[src/rtl/multicycle_mem_bridge_if.sv]
// Interface: multicycle_mem_bridge_if
// Bundles the core-side request/response signals and the system-bus
// signals of the data-memory bridge.
//   master : the bridge itself (takes core requests, drives the bus)
//   slave  : the environment (ctlpath/datapath plus the bus slave)
// Core side : core_read_enable, core_write_enable, core_data_format,
//             core_address, core_write_data -> bridge;
//             core_read_data, core_done, core_fault, fault_cause <- bridge
// Bus side  : bus_address, bus_write_data, bus_byte_enable,
//             bus_read_enable, bus_write_enable <- bridge;
//             bus_ready, bus_read_data -> bridge
interface multicycle_mem_bridge_if #(
    parameter int ADDR_WIDTH = 32,
    parameter int DATA_WIDTH = 32
);
    logic                      core_read_enable;
    logic                      core_write_enable;
    logic [2:0]                core_data_format;
    logic [ADDR_WIDTH-1:0]     core_address;
    logic [DATA_WIDTH-1:0]     core_write_data;
    logic [DATA_WIDTH-1:0]     core_read_data;
    logic                      core_done;
    logic                      core_fault;
    logic [1:0]                fault_cause;

    logic [ADDR_WIDTH-1:0]     bus_address;
    logic [DATA_WIDTH-1:0]     bus_write_data;
    logic [DATA_WIDTH/8-1:0]   bus_byte_enable;
    logic                      bus_read_enable;
    logic                      bus_write_enable;
    logic                      bus_ready;
    logic [DATA_WIDTH-1:0]     bus_read_data;

    modport master (
        input  core_read_enable, core_write_enable, core_data_format,
               core_address, core_write_data,
        output core_read_data, core_done, core_fault, fault_cause,
        output bus_address, bus_write_data, bus_byte_enable,
               bus_read_enable, bus_write_enable,
        input  bus_ready, bus_read_data
    );

    modport slave (
        output core_read_enable, core_write_enable, core_data_format,
               core_address, core_write_data,
        input  core_read_data, core_done, core_fault, fault_cause,
        input  bus_address, bus_write_data, bus_byte_enable,
               bus_read_enable, bus_write_enable,
        output bus_ready, bus_read_data
    );
endinterface

[src/rtl/multicycle_mem_bridge.sv]
// Module: multicycle_mem_bridge
// Data-memory bridge between the multicycle core and the system bus.
// Steers byte lanes, sign/zero-extends loads, checks alignment and format,
// and waits on bus_ready with an optional timeout. Faults are reported to
// the ctlpath as a core_fault pulse alongside core_done plus a held cause.
// Ports:
//   clock  : system clock
//   reset  : synchronous, active-high
//   mem    : multicycle_mem_bridge_if.master (core request/response + bus)
// Parameters:
//   ADDR_WIDTH     : byte-address width
//   DATA_WIDTH     : bus/data width, 32 or 64
//   TIMEOUT_CYCLES : max ACCESS cycles without bus_ready, 0 disables
//
// state     | meaning
// ----------+----------------------------------------------------------
// ST_IDLE   | waiting for a read or write enable
// ST_ACCESS | bus strobe high, waiting for bus_ready or timeout
// ST_DONE   | core_done (and core_fault if failed) pulse, back to IDLE
module multicycle_mem_bridge #(
    parameter int ADDR_WIDTH     = 32,
    parameter int DATA_WIDTH     = 32,
    parameter int TIMEOUT_CYCLES = 255
) (
    input  logic                    clock,
    input  logic                    reset,
    multicycle_mem_bridge_if.master mem
);

    localparam int NB     = DATA_WIDTH / 8;
    localparam int LANE_W = $clog2(NB);
    // Counter only has to reach TIMEOUT_CYCLES-1.
    localparam int CNT_W  = (TIMEOUT_CYCLES > 2) ? $clog2(TIMEOUT_CYCLES) : 1;
    localparam logic [CNT_W-1:0] CNT_LAST =
        (TIMEOUT_CYCLES > 0) ? CNT_W'(TIMEOUT_CYCLES - 1) : '0;

    localparam logic [1:0] ST_IDLE   = 2'd0;
    localparam logic [1:0] ST_ACCESS = 2'd1;
    localparam logic [1:0] ST_DONE   = 2'd2;

    localparam logic [1:0] FC_NONE     = 2'b00;
    localparam logic [1:0] FC_MISALIGN = 2'b01;
    localparam logic [1:0] FC_TIMEOUT  = 2'b10;
    localparam logic [1:0] FC_ILLEGAL  = 2'b11;

    logic [1:0]            state;
    logic [CNT_W-1:0]      wait_cnt;
    logic                  req_write;
    logic [1:0]            req_size;
    logic                  req_unsigned;
    logic [LANE_W-1:0]     req_lane;

    logic [DATA_WIDTH-1:0] core_read_data_q;
    logic                  core_done_q;
    logic                  core_fault_q;
    logic [1:0]            fault_cause_q;
    logic [ADDR_WIDTH-1:0] bus_address_q;
    logic [DATA_WIDTH-1:0] bus_write_data_q;
    logic [NB-1:0]         bus_byte_enable_q;
    logic                  bus_read_enable_q;
    logic                  bus_write_enable_q;

    // ---------------------------------------------------------------
    // Request decode (evaluated on the live core inputs in IDLE)
    // ---------------------------------------------------------------
    logic                  req_any;
    logic [1:0]            size_in;
    logic [LANE_W-1:0]     lane_in;
    logic                  fmt_illegal;
    logic                  addr_misaligned;
    logic [7:0]            size_mask;
    logic [NB-1:0]         be_in;
    logic [DATA_WIDTH-1:0] wdata_rep;
    logic [ADDR_WIDTH-1:0] addr_aligned;

    always_comb begin
        req_any         = mem.core_read_enable | mem.core_write_enable;
        size_in         = mem.core_data_format[1:0];
        lane_in         = mem.core_address[LANE_W-1:0];
        addr_aligned    = {mem.core_address[ADDR_WIDTH-1:LANE_W], LANE_W'(0)};

        fmt_illegal     = (mem.core_read_enable & mem.core_write_enable)
                        | ((size_in == 2'd3) && (DATA_WIDTH < 64))
                        | (mem.core_write_enable & mem.core_data_format[2]);

        addr_misaligned = 1'b0;
        size_mask       = 8'h01;
        wdata_rep       = {NB{mem.core_write_data[7:0]}};
        case (size_in)
            2'd1: begin
                addr_misaligned = mem.core_address[0];
                size_mask       = 8'h03;
                wdata_rep       = {(NB/2){mem.core_write_data[15:0]}};
            end
            2'd2: begin
                addr_misaligned = |mem.core_address[1:0];
                size_mask       = 8'h0F;
                wdata_rep       = {(NB/4){mem.core_write_data[31:0]}};
            end
            2'd3: begin
                addr_misaligned = |mem.core_address[2:0];
                size_mask       = 8'hFF;
                wdata_rep       = mem.core_write_data;
            end
            default: begin
                addr_misaligned = 1'b0;
                size_mask       = 8'h01;
                wdata_rep       = {NB{mem.core_write_data[7:0]}};
            end
        endcase

        be_in = size_mask[NB-1:0] << lane_in;
    end

    // ---------------------------------------------------------------
    // Load extraction: shift the addressed lane down, then mask and
    // fill the upper bits with the sign bit (or zero for unsigned).
    // ---------------------------------------------------------------
    logic [DATA_WIDTH-1:0] rd_shifted;
    logic [DATA_WIDTH-1:0] rd_mask;
    logic                  rd_sign;
    logic [DATA_WIDTH-1:0] load_ext;

    always_comb begin
        rd_shifted = mem.bus_read_data >> {req_lane, 3'b000};
        case (req_size)
            2'd0: begin
                rd_mask = DATA_WIDTH'(8'hFF);
                rd_sign = rd_shifted[7];
            end
            2'd1: begin
                rd_mask = DATA_WIDTH'(16'hFFFF);
                rd_sign = rd_shifted[15];
            end
            2'd2: begin
                rd_mask = DATA_WIDTH'(32'hFFFF_FFFF);
                rd_sign = rd_shifted[31];
            end
            default: begin
                rd_mask = '1;
                rd_sign = 1'b0;
            end
        endcase
        load_ext = (rd_shifted & rd_mask)
                 | ({DATA_WIDTH{rd_sign & ~req_unsigned}} & ~rd_mask);
    end

    // ---------------------------------------------------------------
    // FSM and output registers
    // ---------------------------------------------------------------
    always_ff @(posedge clock) begin
        if (reset) begin
            state              <= ST_IDLE;
            wait_cnt           <= '0;
            req_write          <= 1'b0;
            req_size           <= 2'd0;
            req_unsigned       <= 1'b0;
            req_lane           <= '0;
            core_read_data_q   <= '0;
            core_done_q        <= 1'b0;
            core_fault_q       <= 1'b0;
            fault_cause_q      <= FC_NONE;
            bus_address_q      <= '0;
            bus_write_data_q   <= '0;
            bus_byte_enable_q  <= '0;
            bus_read_enable_q  <= 1'b0;
            bus_write_enable_q <= 1'b0;
        end else begin
            core_done_q  <= 1'b0;
            core_fault_q <= 1'b0;
            case (state)
                ST_IDLE: begin
                    if (req_any) begin
                        req_write    <= mem.core_write_enable;
                        req_size     <= size_in;
                        req_unsigned <= mem.core_data_format[2];
                        req_lane     <= lane_in;
                        wait_cnt     <= '0;
                        if (fmt_illegal) begin
                            state         <= ST_DONE;
                            core_done_q   <= 1'b1;
                            core_fault_q  <= 1'b1;
                            fault_cause_q <= FC_ILLEGAL;
                        end else if (addr_misaligned) begin
                            state         <= ST_DONE;
                            core_done_q   <= 1'b1;
                            core_fault_q  <= 1'b1;
                            fault_cause_q <= FC_MISALIGN;
                        end else begin
                            state              <= ST_ACCESS;
                            fault_cause_q      <= FC_NONE;
                            bus_address_q      <= addr_aligned;
                            bus_write_data_q   <= wdata_rep;
                            bus_byte_enable_q  <= be_in;
                            bus_read_enable_q  <= mem.core_read_enable;
                            bus_write_enable_q <= mem.core_write_enable;
                        end
                    end
                end
                ST_ACCESS: begin
                    // bus_ready wins over a timeout in the same cycle.
                    if (mem.bus_ready) begin
                        state              <= ST_DONE;
                        core_done_q        <= 1'b1;
                        bus_read_enable_q  <= 1'b0;
                        bus_write_enable_q <= 1'b0;
                        if (!req_write) begin
                            core_read_data_q <= load_ext;
                        end
                    end else if ((TIMEOUT_CYCLES != 0) && (wait_cnt == CNT_LAST)) begin
                        state              <= ST_DONE;
                        core_done_q        <= 1'b1;
                        core_fault_q       <= 1'b1;
                        fault_cause_q      <= FC_TIMEOUT;
                        bus_read_enable_q  <= 1'b0;
                        bus_write_enable_q <= 1'b0;
                    end else begin
                        wait_cnt <= wait_cnt + 1'b1;
                    end
                end
                ST_DONE: begin
                    state <= ST_IDLE;
                end
                default: begin
                    state <= ST_IDLE;
                end
            endcase
        end
    end

    assign mem.core_read_data   = core_read_data_q;
    assign mem.core_done        = core_done_q;
    assign mem.core_fault       = core_fault_q;
    assign mem.fault_cause      = fault_cause_q;
    assign mem.bus_address      = bus_address_q;
    assign mem.bus_write_data   = bus_write_data_q;
    assign mem.bus_byte_enable  = bus_byte_enable_q;
    assign mem.bus_read_enable  = bus_read_enable_q;
    assign mem.bus_write_enable = bus_write_enable_q;

endmodule

[src/flat_wrapper.sv]
// flat-port wrapper written by rule: the top's interface ports become plain ports
module multicycle_mem_bridge_flat 
#(
    parameter int ADDR_WIDTH     = 32,
    parameter int DATA_WIDTH     = 32,
    parameter int TIMEOUT_CYCLES = 255
)
  (clock, reset, mem_core_read_enable, mem_core_write_enable, mem_core_data_format, mem_core_address, mem_core_write_data, mem_core_read_data, mem_core_done, mem_core_fault, mem_fault_cause, mem_bus_address, mem_bus_write_data, mem_bus_byte_enable, mem_bus_read_enable, mem_bus_write_enable, mem_bus_ready, mem_bus_read_data);
  multicycle_mem_bridge_if #(.ADDR_WIDTH(ADDR_WIDTH), .DATA_WIDTH(DATA_WIDTH)) mem_i ();
  input  logic clock;
  input  logic reset;
  input wire logic [$bits(mem_i.core_read_enable)-1:0] mem_core_read_enable;
  input wire logic [$bits(mem_i.core_write_enable)-1:0] mem_core_write_enable;
  input wire logic [$bits(mem_i.core_data_format)-1:0] mem_core_data_format;
  input wire logic [$bits(mem_i.core_address)-1:0] mem_core_address;
  input wire logic [$bits(mem_i.core_write_data)-1:0] mem_core_write_data;
  output wire logic [$bits(mem_i.core_read_data)-1:0] mem_core_read_data;
  output wire logic [$bits(mem_i.core_done)-1:0] mem_core_done;
  output wire logic [$bits(mem_i.core_fault)-1:0] mem_core_fault;
  output wire logic [$bits(mem_i.fault_cause)-1:0] mem_fault_cause;
  output wire logic [$bits(mem_i.bus_address)-1:0] mem_bus_address;
  output wire logic [$bits(mem_i.bus_write_data)-1:0] mem_bus_write_data;
  output wire logic [$bits(mem_i.bus_byte_enable)-1:0] mem_bus_byte_enable;
  output wire logic [$bits(mem_i.bus_read_enable)-1:0] mem_bus_read_enable;
  output wire logic [$bits(mem_i.bus_write_enable)-1:0] mem_bus_write_enable;
  input wire logic [$bits(mem_i.bus_ready)-1:0] mem_bus_ready;
  input wire logic [$bits(mem_i.bus_read_data)-1:0] mem_bus_read_data;
  assign mem_i.core_read_enable = mem_core_read_enable;
  assign mem_i.core_write_enable = mem_core_write_enable;
  assign mem_i.core_data_format = mem_core_data_format;
  assign mem_i.core_address = mem_core_address;
  assign mem_i.core_write_data = mem_core_write_data;
  assign mem_core_read_data = mem_i.core_read_data;
  assign mem_core_done = mem_i.core_done;
  assign mem_core_fault = mem_i.core_fault;
  assign mem_fault_cause = mem_i.fault_cause;
  assign mem_bus_address = mem_i.bus_address;
  assign mem_bus_write_data = mem_i.bus_write_data;
  assign mem_bus_byte_enable = mem_i.bus_byte_enable;
  assign mem_bus_read_enable = mem_i.bus_read_enable;
  assign mem_bus_write_enable = mem_i.bus_write_enable;
  assign mem_i.bus_ready = mem_bus_ready;
  assign mem_i.bus_read_data = mem_bus_read_data;
  multicycle_mem_bridge #(.ADDR_WIDTH(ADDR_WIDTH), .DATA_WIDTH(DATA_WIDTH), .TIMEOUT_CYCLES(TIMEOUT_CYCLES)) u_core (.clock(clock), .reset(reset), .mem(mem_i));
endmodule
[config.mk]
export PLATFORM = ihp-sg13g2
export DESIGN_NAME = multicycle_mem_bridge_flat
export DESIGN_NICKNAME = d
export VERILOG_FILES = /design/src/rtl/multicycle_mem_bridge_if.sv /design/src/rtl/multicycle_mem_bridge.sv /design/src/flat_wrapper.sv
export SDC_FILE = /design/constraint.sdc
export NUM_CORES = 1
export LEC_CHECK = 0
export ABC_AREA = 1
export BUFFER_PORTS_ARGS = -buffer_cell sg13g2_buf_1
export CORE_UTILIZATION = 35
export CTS_CLUSTER_DIAMETER = 150
export DETAILED_ROUTE_END_ITERATION = 16
export MAX_ROUTING_LAYER = Metal4
export PLACE_DENSITY = 0.67
export REMOVE_ABC_BUFFERS = 1
export SLEW_MARGIN = 20
export SYNTH_ARGS = -nofsm -noshare
export SYNTH_HDL_FRONTEND = slang
export SYNTH_SLANG_ARGS = --single-unit
[constraint.sdc]
create_clock -name clock -period 1.2 [get_ports clock]
set_input_delay 0.24 -clock clock [delete_from_list [all_inputs] [get_ports clock]]
set_output_delay 0.24 -clock clock [all_outputs]
set_load 0.02 [all_outputs]
# Yosys cells after proc, flatten, opt, wreduce, memory -nomap -nowiden
# Cells that the tools add are included.
word_totals:
  out_inout_bits: 106
  mem_count: 0
  rom_bits: 0
  ram_bits: 0
  latchBits: 0
  reg_bits: 120
classes:
  n_mul: 0
  order_cmp: 0
  bitwise: 14
  n_div: 0
  n_mux: 38
  reduce_logical: 13
  eq_ne: 14
  addsub: 1
  shifts: 2
op_table:
  columns: ["cell", "count"]
  rows:
  - ["$pmux W32 S2", 2]
  - ["$and A32 B32 Y32", 2]
  - ["$not A32 Y32", 1]
  - ["$or A32 B32 Y32", 1]
  - ["$shr A32 B5 Y32", 1]
  - ["$mux W8", 3]
  - ["$mux W2", 8]
  - ["$pmux W8 S2", 1]
  - ["$mux W1", 15]
  - ["$pmux W4 S3", 1]
  - ["$reduce_and A4 Y1", 3]
  - ["$add A8 B1 Y8 const B", 1]
  - ["$eq A8 B8 Y1 const B", 1]
  - ["$ne A2 B2 Y1 const B", 4]
  - ["$pmux W1 S2", 4]
  - ["$pmux W2 S2", 2]
  - ["$eq A2 B1 Y1 const B", 3]
  - ["$eq A2 B2 Y1 const B", 3]
  - ["$pmux W1 S3", 2]
  - ["$reduce_and A5 Y1", 1]
  - ["$logic_not A2 Y1", 2]
  - ["$ne A2 B1 Y1 const B", 2]
  - ["$not A1 Y1", 4]
  - ["$reduce_and A2 Y1", 2]
  - ["8 further kinds", 13]

# Depth between registers and ports, before layout
# Gate-level depths: netlist of the first run.
depth:
  ltp_word: 6
  mapped_depth: 11

# Worst setup path before layout of the first run
# Ideal clock, no wire load.
synth_path:
  kind: "input to register"
  from: "in mem_core_data_format[0]"
  to: "reg u_core.bus_write_data_q[16], in the netlist u_core.mem.bus_write_data[16]"
  setup_ps: 122
  n_path_buf: 5
  path_stages: 11
  path_slack_ps: 78
  arrival_ps: 1000
  required_ps: 1078
  path_cell_list: "buf_8 > inv_4 > nor2_2 > buf_8 > a22oi_1 > nand3_1 > buf_2 > buf_16 > buf_16 > o21ai_1 > a21oi_1"
synth_between:
  elab_chain_cells: 5
  word_cells_on_any_way: 11
  classes_between: "3 x eq/ne; 2 x mux; 4 x bitwise; 2 x reduce/logical"
synth_rtl:
  columns: ["item", "line", "source"]
  rows:
  - ["start: declaration", "flat_wrapper.sv:14", "input wire logic [$bits(mem_i.core_data_format)-1:0] mem_core_data_format;"]
  - ["$eq A2 B2 Y1", "multicycle_mem_bridge.sv:83, multicycle_mem_bridge.sv:89", null]
  - ["$or A1 B1 Y1", "multicycle_mem_bridge.sv:83", "| ((size_in == 2'd3) && (DATA_WIDTH < 64))"]
  - ["$or A1 B1 Y1", "multicycle_mem_bridge.sv:84", "| (mem.core_write_enable & mem.core_data_format[2]);"]
  - ["$not A1 Y1 (no line)", null, null]
  - ["$reduce_and A4 Y1 (no line)", null, null]
  - ["end signal: assignment", "multicycle_mem_bridge.sv:193", "bus_write_data_q <= wdata_rep;"]
  - ["end: declaration", "multicycle_mem_bridge.sv:58", "logic [DATA_WIDTH-1:0] bus_write_data_q;"]
# Several ways; a longest one is shown, not always the timed one.
# A chain may end at the register's enable or synchronous reset.

# Worst setup path after layout of the first run
layout_path:
  from: "reg u_core.state[0]"
  to: "reg u_core.bus_write_data_q[6], in the netlist u_core.mem.bus_write_data[6]"
layout_between:
  elab_chain_cells: 2
layout_rtl:
  columns: ["item", "line", "source"]
  rows:
  - ["start: declaration", "multicycle_mem_bridge.sv:46", "logic [1:0] state;"]
  - ["start signal: assignment", "multicycle_mem_bridge.sv:153", "state <= ST_IDLE;"]
  - ["start signal: assignment", "multicycle_mem_bridge.sv:180", "state <= ST_DONE;"]
  - ["start signal: assignment", "multicycle_mem_bridge.sv:185", "state <= ST_DONE;"]
  - ["$logic_not A2 Y1", "multicycle_mem_bridge.sv:171", "case (state)"]
  - ["$reduce_and A4 Y1 (no line)", null, null]
# Every way passes these cells.

==> results of run 1 <==
==> worst min-delay path, delay by kind of cell <==
family                 cells  cell delay [ns]
AO/OA/AOI/OAI              2             0.11
buffers and inverters      1             0.05
==> cell usage in the layout (no fill, tap or decap), drive strengths merged, types with 4 or more instances in the layout <==
| cell type | instances |
|---|---|
| nand3 | 27 |
| tiehi | 120 |
| and2 | 7 |
| nand2 | 56 |
| mux2 | 7 |
| o21ai | 131 |
| nor3 | 4 |
| buf | 373 |
| a22oi | 4 |
| inv | 81 |
| nor2b | 7 |
| dfrbpq | 120 |
| nor2 | 28 |
| a221oi | 8 |
| a21oi | 152 |
| nand2b | 17 |
==> how the worst max path moves through the flow <==
stage	start	end	slack, ns	depth (start not counted)
floorplan	u_core.state[1]$_SDFFE_PP0P_	u_core.mem.bus_address[10]$_SDFFE_PP0P_	-1.60	6
global placement	mem_core_data_format[1]	u_core.mem.bus_write_data[28]$_SDFFE_PP0P_	-0.08	10
detailed placement	mem_core_data_format[1]	u_core.mem.bus_address[21]$_SDFFE_PP0P_	-0.12	9
CTS	u_core.state[1]$_SDFFE_PP0P_	u_core.mem.bus_address[23]$_SDFFE_PP0P_	0.03	9
global route	u_core.state[1]$_SDFFE_PP0P_	u_core.mem.bus_write_data[6]$_SDFFE_PP0P_	-0.03	8
finish	u_core.state[0]$_SDFFE_PP0P_	u_core.mem.bus_write_data[6]$_SDFFE_PP0P_	0.05	8
==> per-layer routing <==
layer	GRT usage	wire length, um
Metal2	0.192	14700
Metal3	0.125	12100
Metal5	-	0
Metal4	0	326
==> power breakdown <==
group / internal, W / total (W) / switching, W
Combinational: 0.000541 / 0.00140 / 0.000861
Clock: 0.00396 / 0.00554 / 0.00157
Sequential: 0.00579 / 0.00588 / 0.0000933
==> repair_timing <==
action | CTS | global route
setup buffers | 0 | 3
gates resized for setup | 0 | 17
hold buffers | 0 | 0
endpoints found under the setup margin | 0 | 52
==> kinds of logic (layout without fill, tap and decap cells) <==
logic type / after synthesis / after routing / share of synthesized area
AND/OR/NAND/NOR: 148 / 148 / 0.109
buffers and inverters: 130 / 454 / 0.110
AO/OA/AOI/OAI: 295 / 295 / 0.247
other: 2 / 122 / 0.00129
multiplexers: 7 / 7 / 0.0113
flip-flops: 120 / 120 / 0.522
==> stage by stage <==
stage               TNS, ns  utilization
floorplan            -87.08            -
global placement      -2.46        0.444
detailed placement    -4.25        0.444
CTS                       0        0.492
global route         -0.229        0.496
finish                    0        0.496
==> cell type report <==
cell class / instances / area (um2) / area share
clock buffer: 49 / 1500 / 0.0953
clock inverter: 8 / 43.5 / 0.00276
timing repair buffer: 324 / 2910 / 0.184
multi-input combinational: 450 / 4150 / 0.263
inverter: 73 / 415 / 0.0263
tie: 122 / 885 / 0.0561
sequential: 120 / 5880 / 0.373
==> state kept, by name, summed over array words and instances (netlist names) <==
signal	cells
u_core.mem.bus_read_enable	1
u_core.state	2
u_core.mem.bus_write_enable	1
u_core.mem.bus_address	30
u_core.req_lane	2
u_core.wait_cnt	8
u_core.mem.fault_cause	2
u_core.mem.bus_byte_enable	4
u_core.mem.bus_write_data	32
u_core.mem.core_done	1
u_core.mem.core_read_data	32
u_core.req_write	1
u_core.mem.core_fault	1
u_core.req_unsigned	1
u_core.req_size	2
==> run metrics, run 1 <==
outcome=finished, violations left; failing checks=fanout limit; CTS H-tree lvls=5; Clock Skew=approximately 0.011 ns; Setup WS pre-CTS=-0.116 ns; # port buffers=a little over 200; maximum vdd drop=0.0123 V; WHS=0.0693 ns; max cap viols=0; Worst-Skew Late Latency=between 0.3 and 0.4 ns; Setup violations, final=0; CP cell instances=nor2_2, o21ai_1, inv_2, nand3_1, buf_2, buf_2, o21ai_1, a21oi_1; fin nets=around 1200; CTS tree=built; top-count cell post-synth=a21oi_1; WHS Endpoint=u_core.mem.bus_address[2]$_SDFFE_PP0P_; placed cell areas=~0.014 mm2; Worst R2R End=u_core.mem.bus_write_data[6]$_SDFFE_PP0P_; share of cells above drive strength 1=0.116; YS warnings=1; Antenna diodes=0; die width=between 200 and 250 um; Synth Register Bits=120; startpoint type of the worst setup path=register; Post-DP HPWL=22000 um; vias per cell=5.17; reg-to-reg startpoint=u_core.state[0]$_SDFFE_PP0P_; leakage=1090 nW; Rows=47; Synth Flop Type=dfrbpq_1; hold path cells=3; Max transition margin=0.913; Avg WL per Cell=about 24 um; global route overflow=0; critical path arrival=roughly 1.4 ns; core area=~0.032 mm2; DRC errors left=0; clk sink count=120; Clock transition at path regs=around 0.020 ns; Setup crit end kind=register; CTS Buf Count=49; I/O pin count=210; slack of the critical path=a little over 0.05 ns; antenna-violating nets left=0; initial antenna violation count=0; Commonest cells post-synth=a21oi_1 (142), o21ai_1 (131), dfrbpq_1 (120), inv_1 (67), nand2_1 (52); area leader, netlist=dfrbpq_1; drt first-iter violations=roughly 170; CP peak stage delay=0.18 ns; WP data required=1.44 ns; die area=approximately 0.046 mm2; initial core utilization=0.354; drt first pass iters=4; total power=around 0.013 W; Cell Area, Synth=about 0.011 mm2; Final Hold Fails=0; Clock Tree Root=buf_8; GRT Total Usage=0.107; area delta synth->final=40.1%; Slew Viols, Final=0; Die H=approximately 210 um; Synth top area share=0.522; Tcrit/Tclk final=0.957; vias in the first global route=~6200; gpl congestion=between 0.7 and 0.8; filler instances=about 1900; fin cells=approximately 1100; fin area=roughly 0.016 mm2; Post-Synthesis Cells=between 700 and 800; R2R depth=8; total wire length=27100 um; ranking of synthesized cells by area=dfrbpq_1 (52%), a21oi_1 (11%), o21ai_1 (11%), nand2_1 (3.3%), inv_1 (3.2%); Power per Cell Area=between 800 and 900 mW/mm2; largest net degree at the start of global routing=17; Buffers & Inverters on Critical Path=3; Critical Path Fanout Max=8; sequential fraction of the synthesis area=0.522; top cell family by delay on the critical path=buffers and inverters; fmax=871 MHz; R2R Setup Slk=between 0.05 and 0.06 ns; detailed-route via count=5928; CP Class=reg -> reg; # Taps=0; wire length of the first global-routing pass=about 40000 um; clock tree buffer depth=3; hold crit path type=in -> reg; RSZ-0062 raised after global routing=yes; max-fanout violation count=1; Slew @ Worst Pin=approximately 0.22 ns; dpl cells=1086; final critical-path required period=approximately 1.1 ns; count of cell types in the netlist=29; Mean Syn Cell Area=about 16 um2; CP max-delay cell=dfrbpq_2; hold_sp=mem_core_address[2]
(Power assumes the default switching activity.)
==> inputs of run 2 (changes only) <==
Settings changed: ABC_CLOCK_PERIOD_IN_PS from default to 1200, CORE_UTILIZATION 35 to 40, PLACE_DENSITY 0.67 to 0.74.
==> run 2 against run 1 <==
The flow still finishes with violations (fanout limit). Die area shrank 11%. Via count grew 1.3%. Flip-flop and latch count is the same. Routed wire length shrank 2.1%. Maximum frequency grew 2.9%. Clock power shrank 0.9%. Clock-buffer cell count is the same. Core utilization grew 6.2 points. Global-route usage grew 1.2 points. Combinational power shrank 4%. Sequential share of layout area grew 0.51 points. Non-clock buffer count grew 3. Critical endpoint is now u_core.mem.core_read_data[12]$_SDFFE_PP0P_. Largest power group unchanged.
==> run metrics, run 2 (same netlist as run 1, synthesis figures left out) <==
outcome=finished, violations left; failing checks=fanout limit; wire length of the first global-routing pass=approximately 40000 um; sw frac=0.195; most frequent cells in the layout=buf_1 (282), a21oi_1 (141), o21ai_1 (131), tiehi (120), dfrbpq_1 (118); antenna-violating nets left=0; Setup crit end kind=register; Max transition margin=0.903; fmax=between 800 and 900 MHz; leakage=~860 nW; Power per Cell Area=817 mW/mm2; Antenna diodes=0; Rows=44; Setup violations, final=0; Post-DP HPWL=21500 um; reg-to-reg startpoint=u_core.req_lane[0]$_SDFFE_PP0P_; GRT Total Usage=0.119; maximum vdd drop=about 0.012 V; Reg area=a little under 0.006 mm2; DRC errors left=0; final critical-path required period=between 1 and 1.5 ns; Tcrit/Tclk final=0.930; Slew @ Worst Pin=0.243 ns; total power=0.0127 W; initial antenna violation count=0; Clock Power Share=0.432; Slew Viols, Final=0; core area=~0.028 mm2; Clock Tree Root=buf_8; max cap viols=0; I/O pin count=210; WP data required=around 1.4 ns; internal cell power=0.0102 W; Die H=~200 um; combinational power share=0.105; largest net degree at the start of global routing=17; Worst-Skew Late Latency=0.37 ns; vias per cell=approximately 5.2; global route overflow=0; total wire length=around 27000 um; gpl congestion=a little over 0.7; CTS H-tree lvls=5; Clock Skew=around 0.0074 ns; CTS Buf Count=between 40 and 50; switching power of the nets=0.00248 W; detailed-route via count=between 6000 and 7000; Final Hold Fails=0; area delta synth->final=38.2%; vias in the first global route=6187; filler instances=1571; # port buffers=between 200 and 250; Critical Path Fanout Max=7; initial core utilization=0.405; die area=~0.04 mm2; share of cells above drive strength 1=0.109; fin nets=between 1000 and 1500; CTS tree=built; startpoint type of the worst setup path=register; clock tree buffer depth=3; max-fanout violation count=1; WHS=0.0719 ns; Clock transition at path regs=0.02 ns; hold crit path type=in -> reg; Multi-input gate area=0.00415 mm2; drt first pass iters=5; CP Class=reg -> reg; die width=between 200 and 250 um; hold_sp=mem_core_address[18]; clk sink count=120; drt first-iter violations=246; # Taps=0; most common cell after layout, fill and taps aside=buf_1; CP Launch Point=u_core.req_lane[0]$_SDFFE_PP0P_; Reg power frac=0.463; critical path arrival=~1.4 ns; Avg WL per Cell=23.1 um
==> run 2: changes by cell type in the layout (fill, tap and decap cells not counted), sizes merged <==
cell,previous run,this run
buf,373,376
==> run 2: final timing paths <==
kind                                                endpoint  slack, ns  cells after the start
setup / recovery  u_core.mem.core_read_data[12]$_SDFFE_PP0P_       0.08                      7
hold / removal       u_core.mem.bus_address[18]$_SDFFE_PP0P_       0.07                      3
setup reg to reg  u_core.mem.core_read_data[12]$_SDFFE_PP0P_       0.08                      7
hold reg to reg      u_core.mem.bus_address[31]$_SDFFE_PP0P_       0.28                      2
==> run 2: area by class of cell <==
class / instances / share of cell area
sequential: 120 / 0.378
clock inverter: 8 / 0.00280
clock buffer: 49 / 0.0966
inverter: 73 / 0.0268
multi-input combinational: 450 / 0.267
timing repair buffer: 327 / 0.172
tie: 122 / 0.0569
==> run 2: timing repair <==
| item | 4_1_cts | 5_1_grt |
|---|---|---|
| hold buffers | 0 | 0 |
| gates resized for setup | 1 | 12 |
| setup buffers | 0 | 2 |
| pin swaps | 0 | 2 |
| setup endpoints to repair | 3 | 28 |
==> run 2: metrics by stage <==
step                      setup WS, ns   util  instance area, um2  cells  setup TNS (ns)
after floorplan                  -1.60      -               11300    765          -87.08
after global placement         -0.0208  0.501               14000   1090          -0.269
after detailed placement       -0.0552  0.501               14000   1090          -0.784
after CTS                       0.0386  0.557               15500   1147               0
after global routing          -0.00336  0.559               15600   1149        -0.00336
final                           0.0835  0.559               15600   1149               0
==> run 2: metal layers <==
metal   track usage  wire, um
Metal2        0.214     14200
Metal3        0.135     11700
Metal5            -         0
Metal4      0.00108       644
==> run 2: power groups by stage <==
| stage | combinational, W | clock (W) | sequential, W |
|---|---|---|---|
| after floorplan | 0.000561 | 0 | 0.00606 |
| after global placement | 0.00130 | 0 | 0.00592 |
| after detailed placement | 0.00132 | 0 | 0.00593 |
| after CTS | 0.00133 | 0.00556 | 0.00589 |
| after global routing | 0.00148 | 0.00577 | 0.00591 |
| final | 0.00134 | 0.00549 | 0.00589 |
==> run 2: worst max-delay path, cell delays in order (launching register included) <==
cell	delay, ns
dfrbpq_2	0.21
buf_1	0.10
o21ai_1	0.13
nand3_1	0.11
nand3_1	0.08
nand3_1	0.13
buf_2	0.15
a21oi_1	0.09
==> inputs of run 3 (changes only) <==
Settings changed: ABC_CLOCK_PERIOD_IN_PS 1200 to 1050, PLACE_DENSITY 0.74 to 0.72.
Clock period 1.2 ns to 1.05 ns, I/O delays scaled along.
==> run 3 against run 2 <==
The run ends with fanout limit, setup timing unresolved. Sequential share of layout area decreased by 2.0 points. Sequential power is 14% higher. Register-to-register slack got worse by 0.19 ns. Clock-buffer cell count unchanged. Worst setup slack worse by 0.19 ns. Clock power rose by 15%. Non-clock buffer count is 30 higher. Global-route usage is 0.32 points higher.
==> run metrics, run 3 (same netlist as run 1, synthesis figures left out) <==
Setup violations, final=about 110; initial core utilization=0.405; clk sink count=120; CTS tree=built; fin area=roughly 0.016 mm2; drt first pass iters=5; CP Class=reg -> reg; die area=between 0.04 and 0.05 mm2; CP peak stage delay=~0.19 ns; Final Hold Fails=0; WP data required=~1.3 ns; RSZ-0062 raised after global routing=yes; Slew Viols, Final=0; Antenna diodes=0; hold_sp=mem_core_address[17]; CP cell instances=nor2_2, o21ai_1, inv_2, nand3_1, buf_8, buf_16, buf_16, o21ai_1, a21oi_1; startpoint type of the worst setup path=register; wire length of the first global-routing pass=~41000 um; Max transition margin=0.900; critical path arrival=between 1 and 1.5 ns; share of cells above drive strength 1=0.152; GRT Total Usage=0.122; Avg WL per Cell=around 23 um; fin cells=approximately 1200; I/O pin count=210; Power per Cell Area=approximately 900 mW/mm2; final critical-path required period=1.16 ns; max-fanout violation count=1; outcome=finished, violations left; Tcrit/Tclk final=1.10; # Taps=0; largest net degree at the start of global routing=17; Worst-Skew Late Latency=around 0.37 ns; Setup crit end kind=register; total power=between 0.01 and 0.015 W; die width=203 um; Post-DP HPWL=roughly 22000 um; top cell family by delay on the critical path=buffers and inverters; gpl congestion=around 0.7; CP max-delay cell=dfrbpq_2; Rows=44; total wire length=around 27000 um; slack of the critical path=-0.106 ns; vias per cell=about 5.2; fmax=865 MHz; core area=about 0.028 mm2; maximum vdd drop=roughly 0.015 V; detailed-route via count=6128; Die H=a little over 200 um; reg-to-reg startpoint=u_core.state[1]$_SDFFE_PP0P_; Buffers & Inverters on Critical Path=4; failing checks=fanout limit, setup timing; hold buffer count at cts=0; # port buffers=approximately 210; Slew @ Worst Pin=around 0.25 ns; initial antenna violation count=0; CP Launch Point=u_core.state[1]$_SDFFE_PP0P_; Sum Neg Setup Slack=-4.34 ns; Clock transition at path regs=0.02 ns; Critical Path Fanout Max=8; placed cell areas=roughly 0.014 mm2; max cap viols=0; leakage=between 800 and 900 nW; CTS Buf Count=49; Clock Tree Root=buf_8; area delta synth->final=46.0%; vias in the first global route=approximately 6200; most common cell after layout, fill and taps aside=buf_1; dpl cells=~1100; Clock Skew=slightly above 0.009 ns; DRC errors left=0; global route overflow=0; hold crit path type=in -> reg; WHS=0.0411 ns; most frequent cells in the layout=buf_1 (287), o21ai_1 (131), a21oi_1 (128), tiehi (120), dfrbpq_1 (115); clock tree buffer depth=3; CTS H-tree lvls=5; antenna-violating nets left=0; drt first-iter violations=313; fin nets=between 1000 and 1500; filler instances=between 1500 and 2000
-- run 3: cell types whose count changed in the layout (fill, tap and decap cells not counted), sizes merged --
| cell | before | now |
|---|---|---|
| buf | 376 | 406 |
-- run 3: path summary, 6_finish.rpt --
kind | endpoint | slack (ns) | cells after the start
worst max-delay path | u_core.mem.bus_address[19]$_SDFFE_PP0P_ | -0.11 | 9
worst min-delay path | u_core.mem.bus_address[17]$_SDFFE_PP0P_ | 0.04 | 3
worst max register to register | u_core.mem.bus_address[19]$_SDFFE_PP0P_ | -0.11 | 9
worst min register to register | u_core.mem.bus_address[17]$_SDFFE_PP0P_ | 0.28 | 2
-- run 3: layout make-up --
class	instances	area [um2]	share of cell area
multi-input cells	450	4260	0.259
inverters	73	434	0.0264
clock inverters	8	43.5	0.00265
flip-flops and latches	120	5890	0.358
clock buffers	49	1500	0.0914
repair buffers	357	3440	0.209
tie cells	122	885	0.0538
-- run 3: tightest hold or removal path: cells and delay by family --
family	cells	cell delay (ns)
buffers and inverters	1	0.05
AOI/OAI and AO/OA	2	0.11
-- run 3: per-layer routing --
layer | vias to the layer above | global-route usage | share of wire | routed length (um)
Metal1 | 3310 | - | - | -
Metal2 | 2689 | 0.224 | 0.54 | 14700
Metal3 | 129 | 0.136 | 0.43 | 11800
Metal4 | 0 | 0.000541 | 0.029 | 786
Metal5 | - | - | 0 | 0
-- run 3: power by group --
group / internal, W / total (W) / switching (W)
clock network: 0.00453 / 0.00629 / 0.00176
logic: 0.000747 / 0.00179 / 0.00104
registers: 0.00661 / 0.00673 / 0.000110
total: 0.0119 / 0.0148 / 0.00291
-- run 3: timing repair --
item / CTS / global route
setup endpoints to repair: 83 / 114
pin swaps: 9 / 28
resized for setup: 26 / 53
setup buffers: 4 / 14
hold endpoints to repair: 0 / 0
-- run 3: metrics by stage --
step | util | setup slack (ns)
floorplan | - | -1.75
global placement | 0.511 | -0.196
detailed placement | 0.511 | -0.217
CTS | 0.576 | -0.0851
global route | 0.591 | -0.187
finish | 0.591 | -0.106
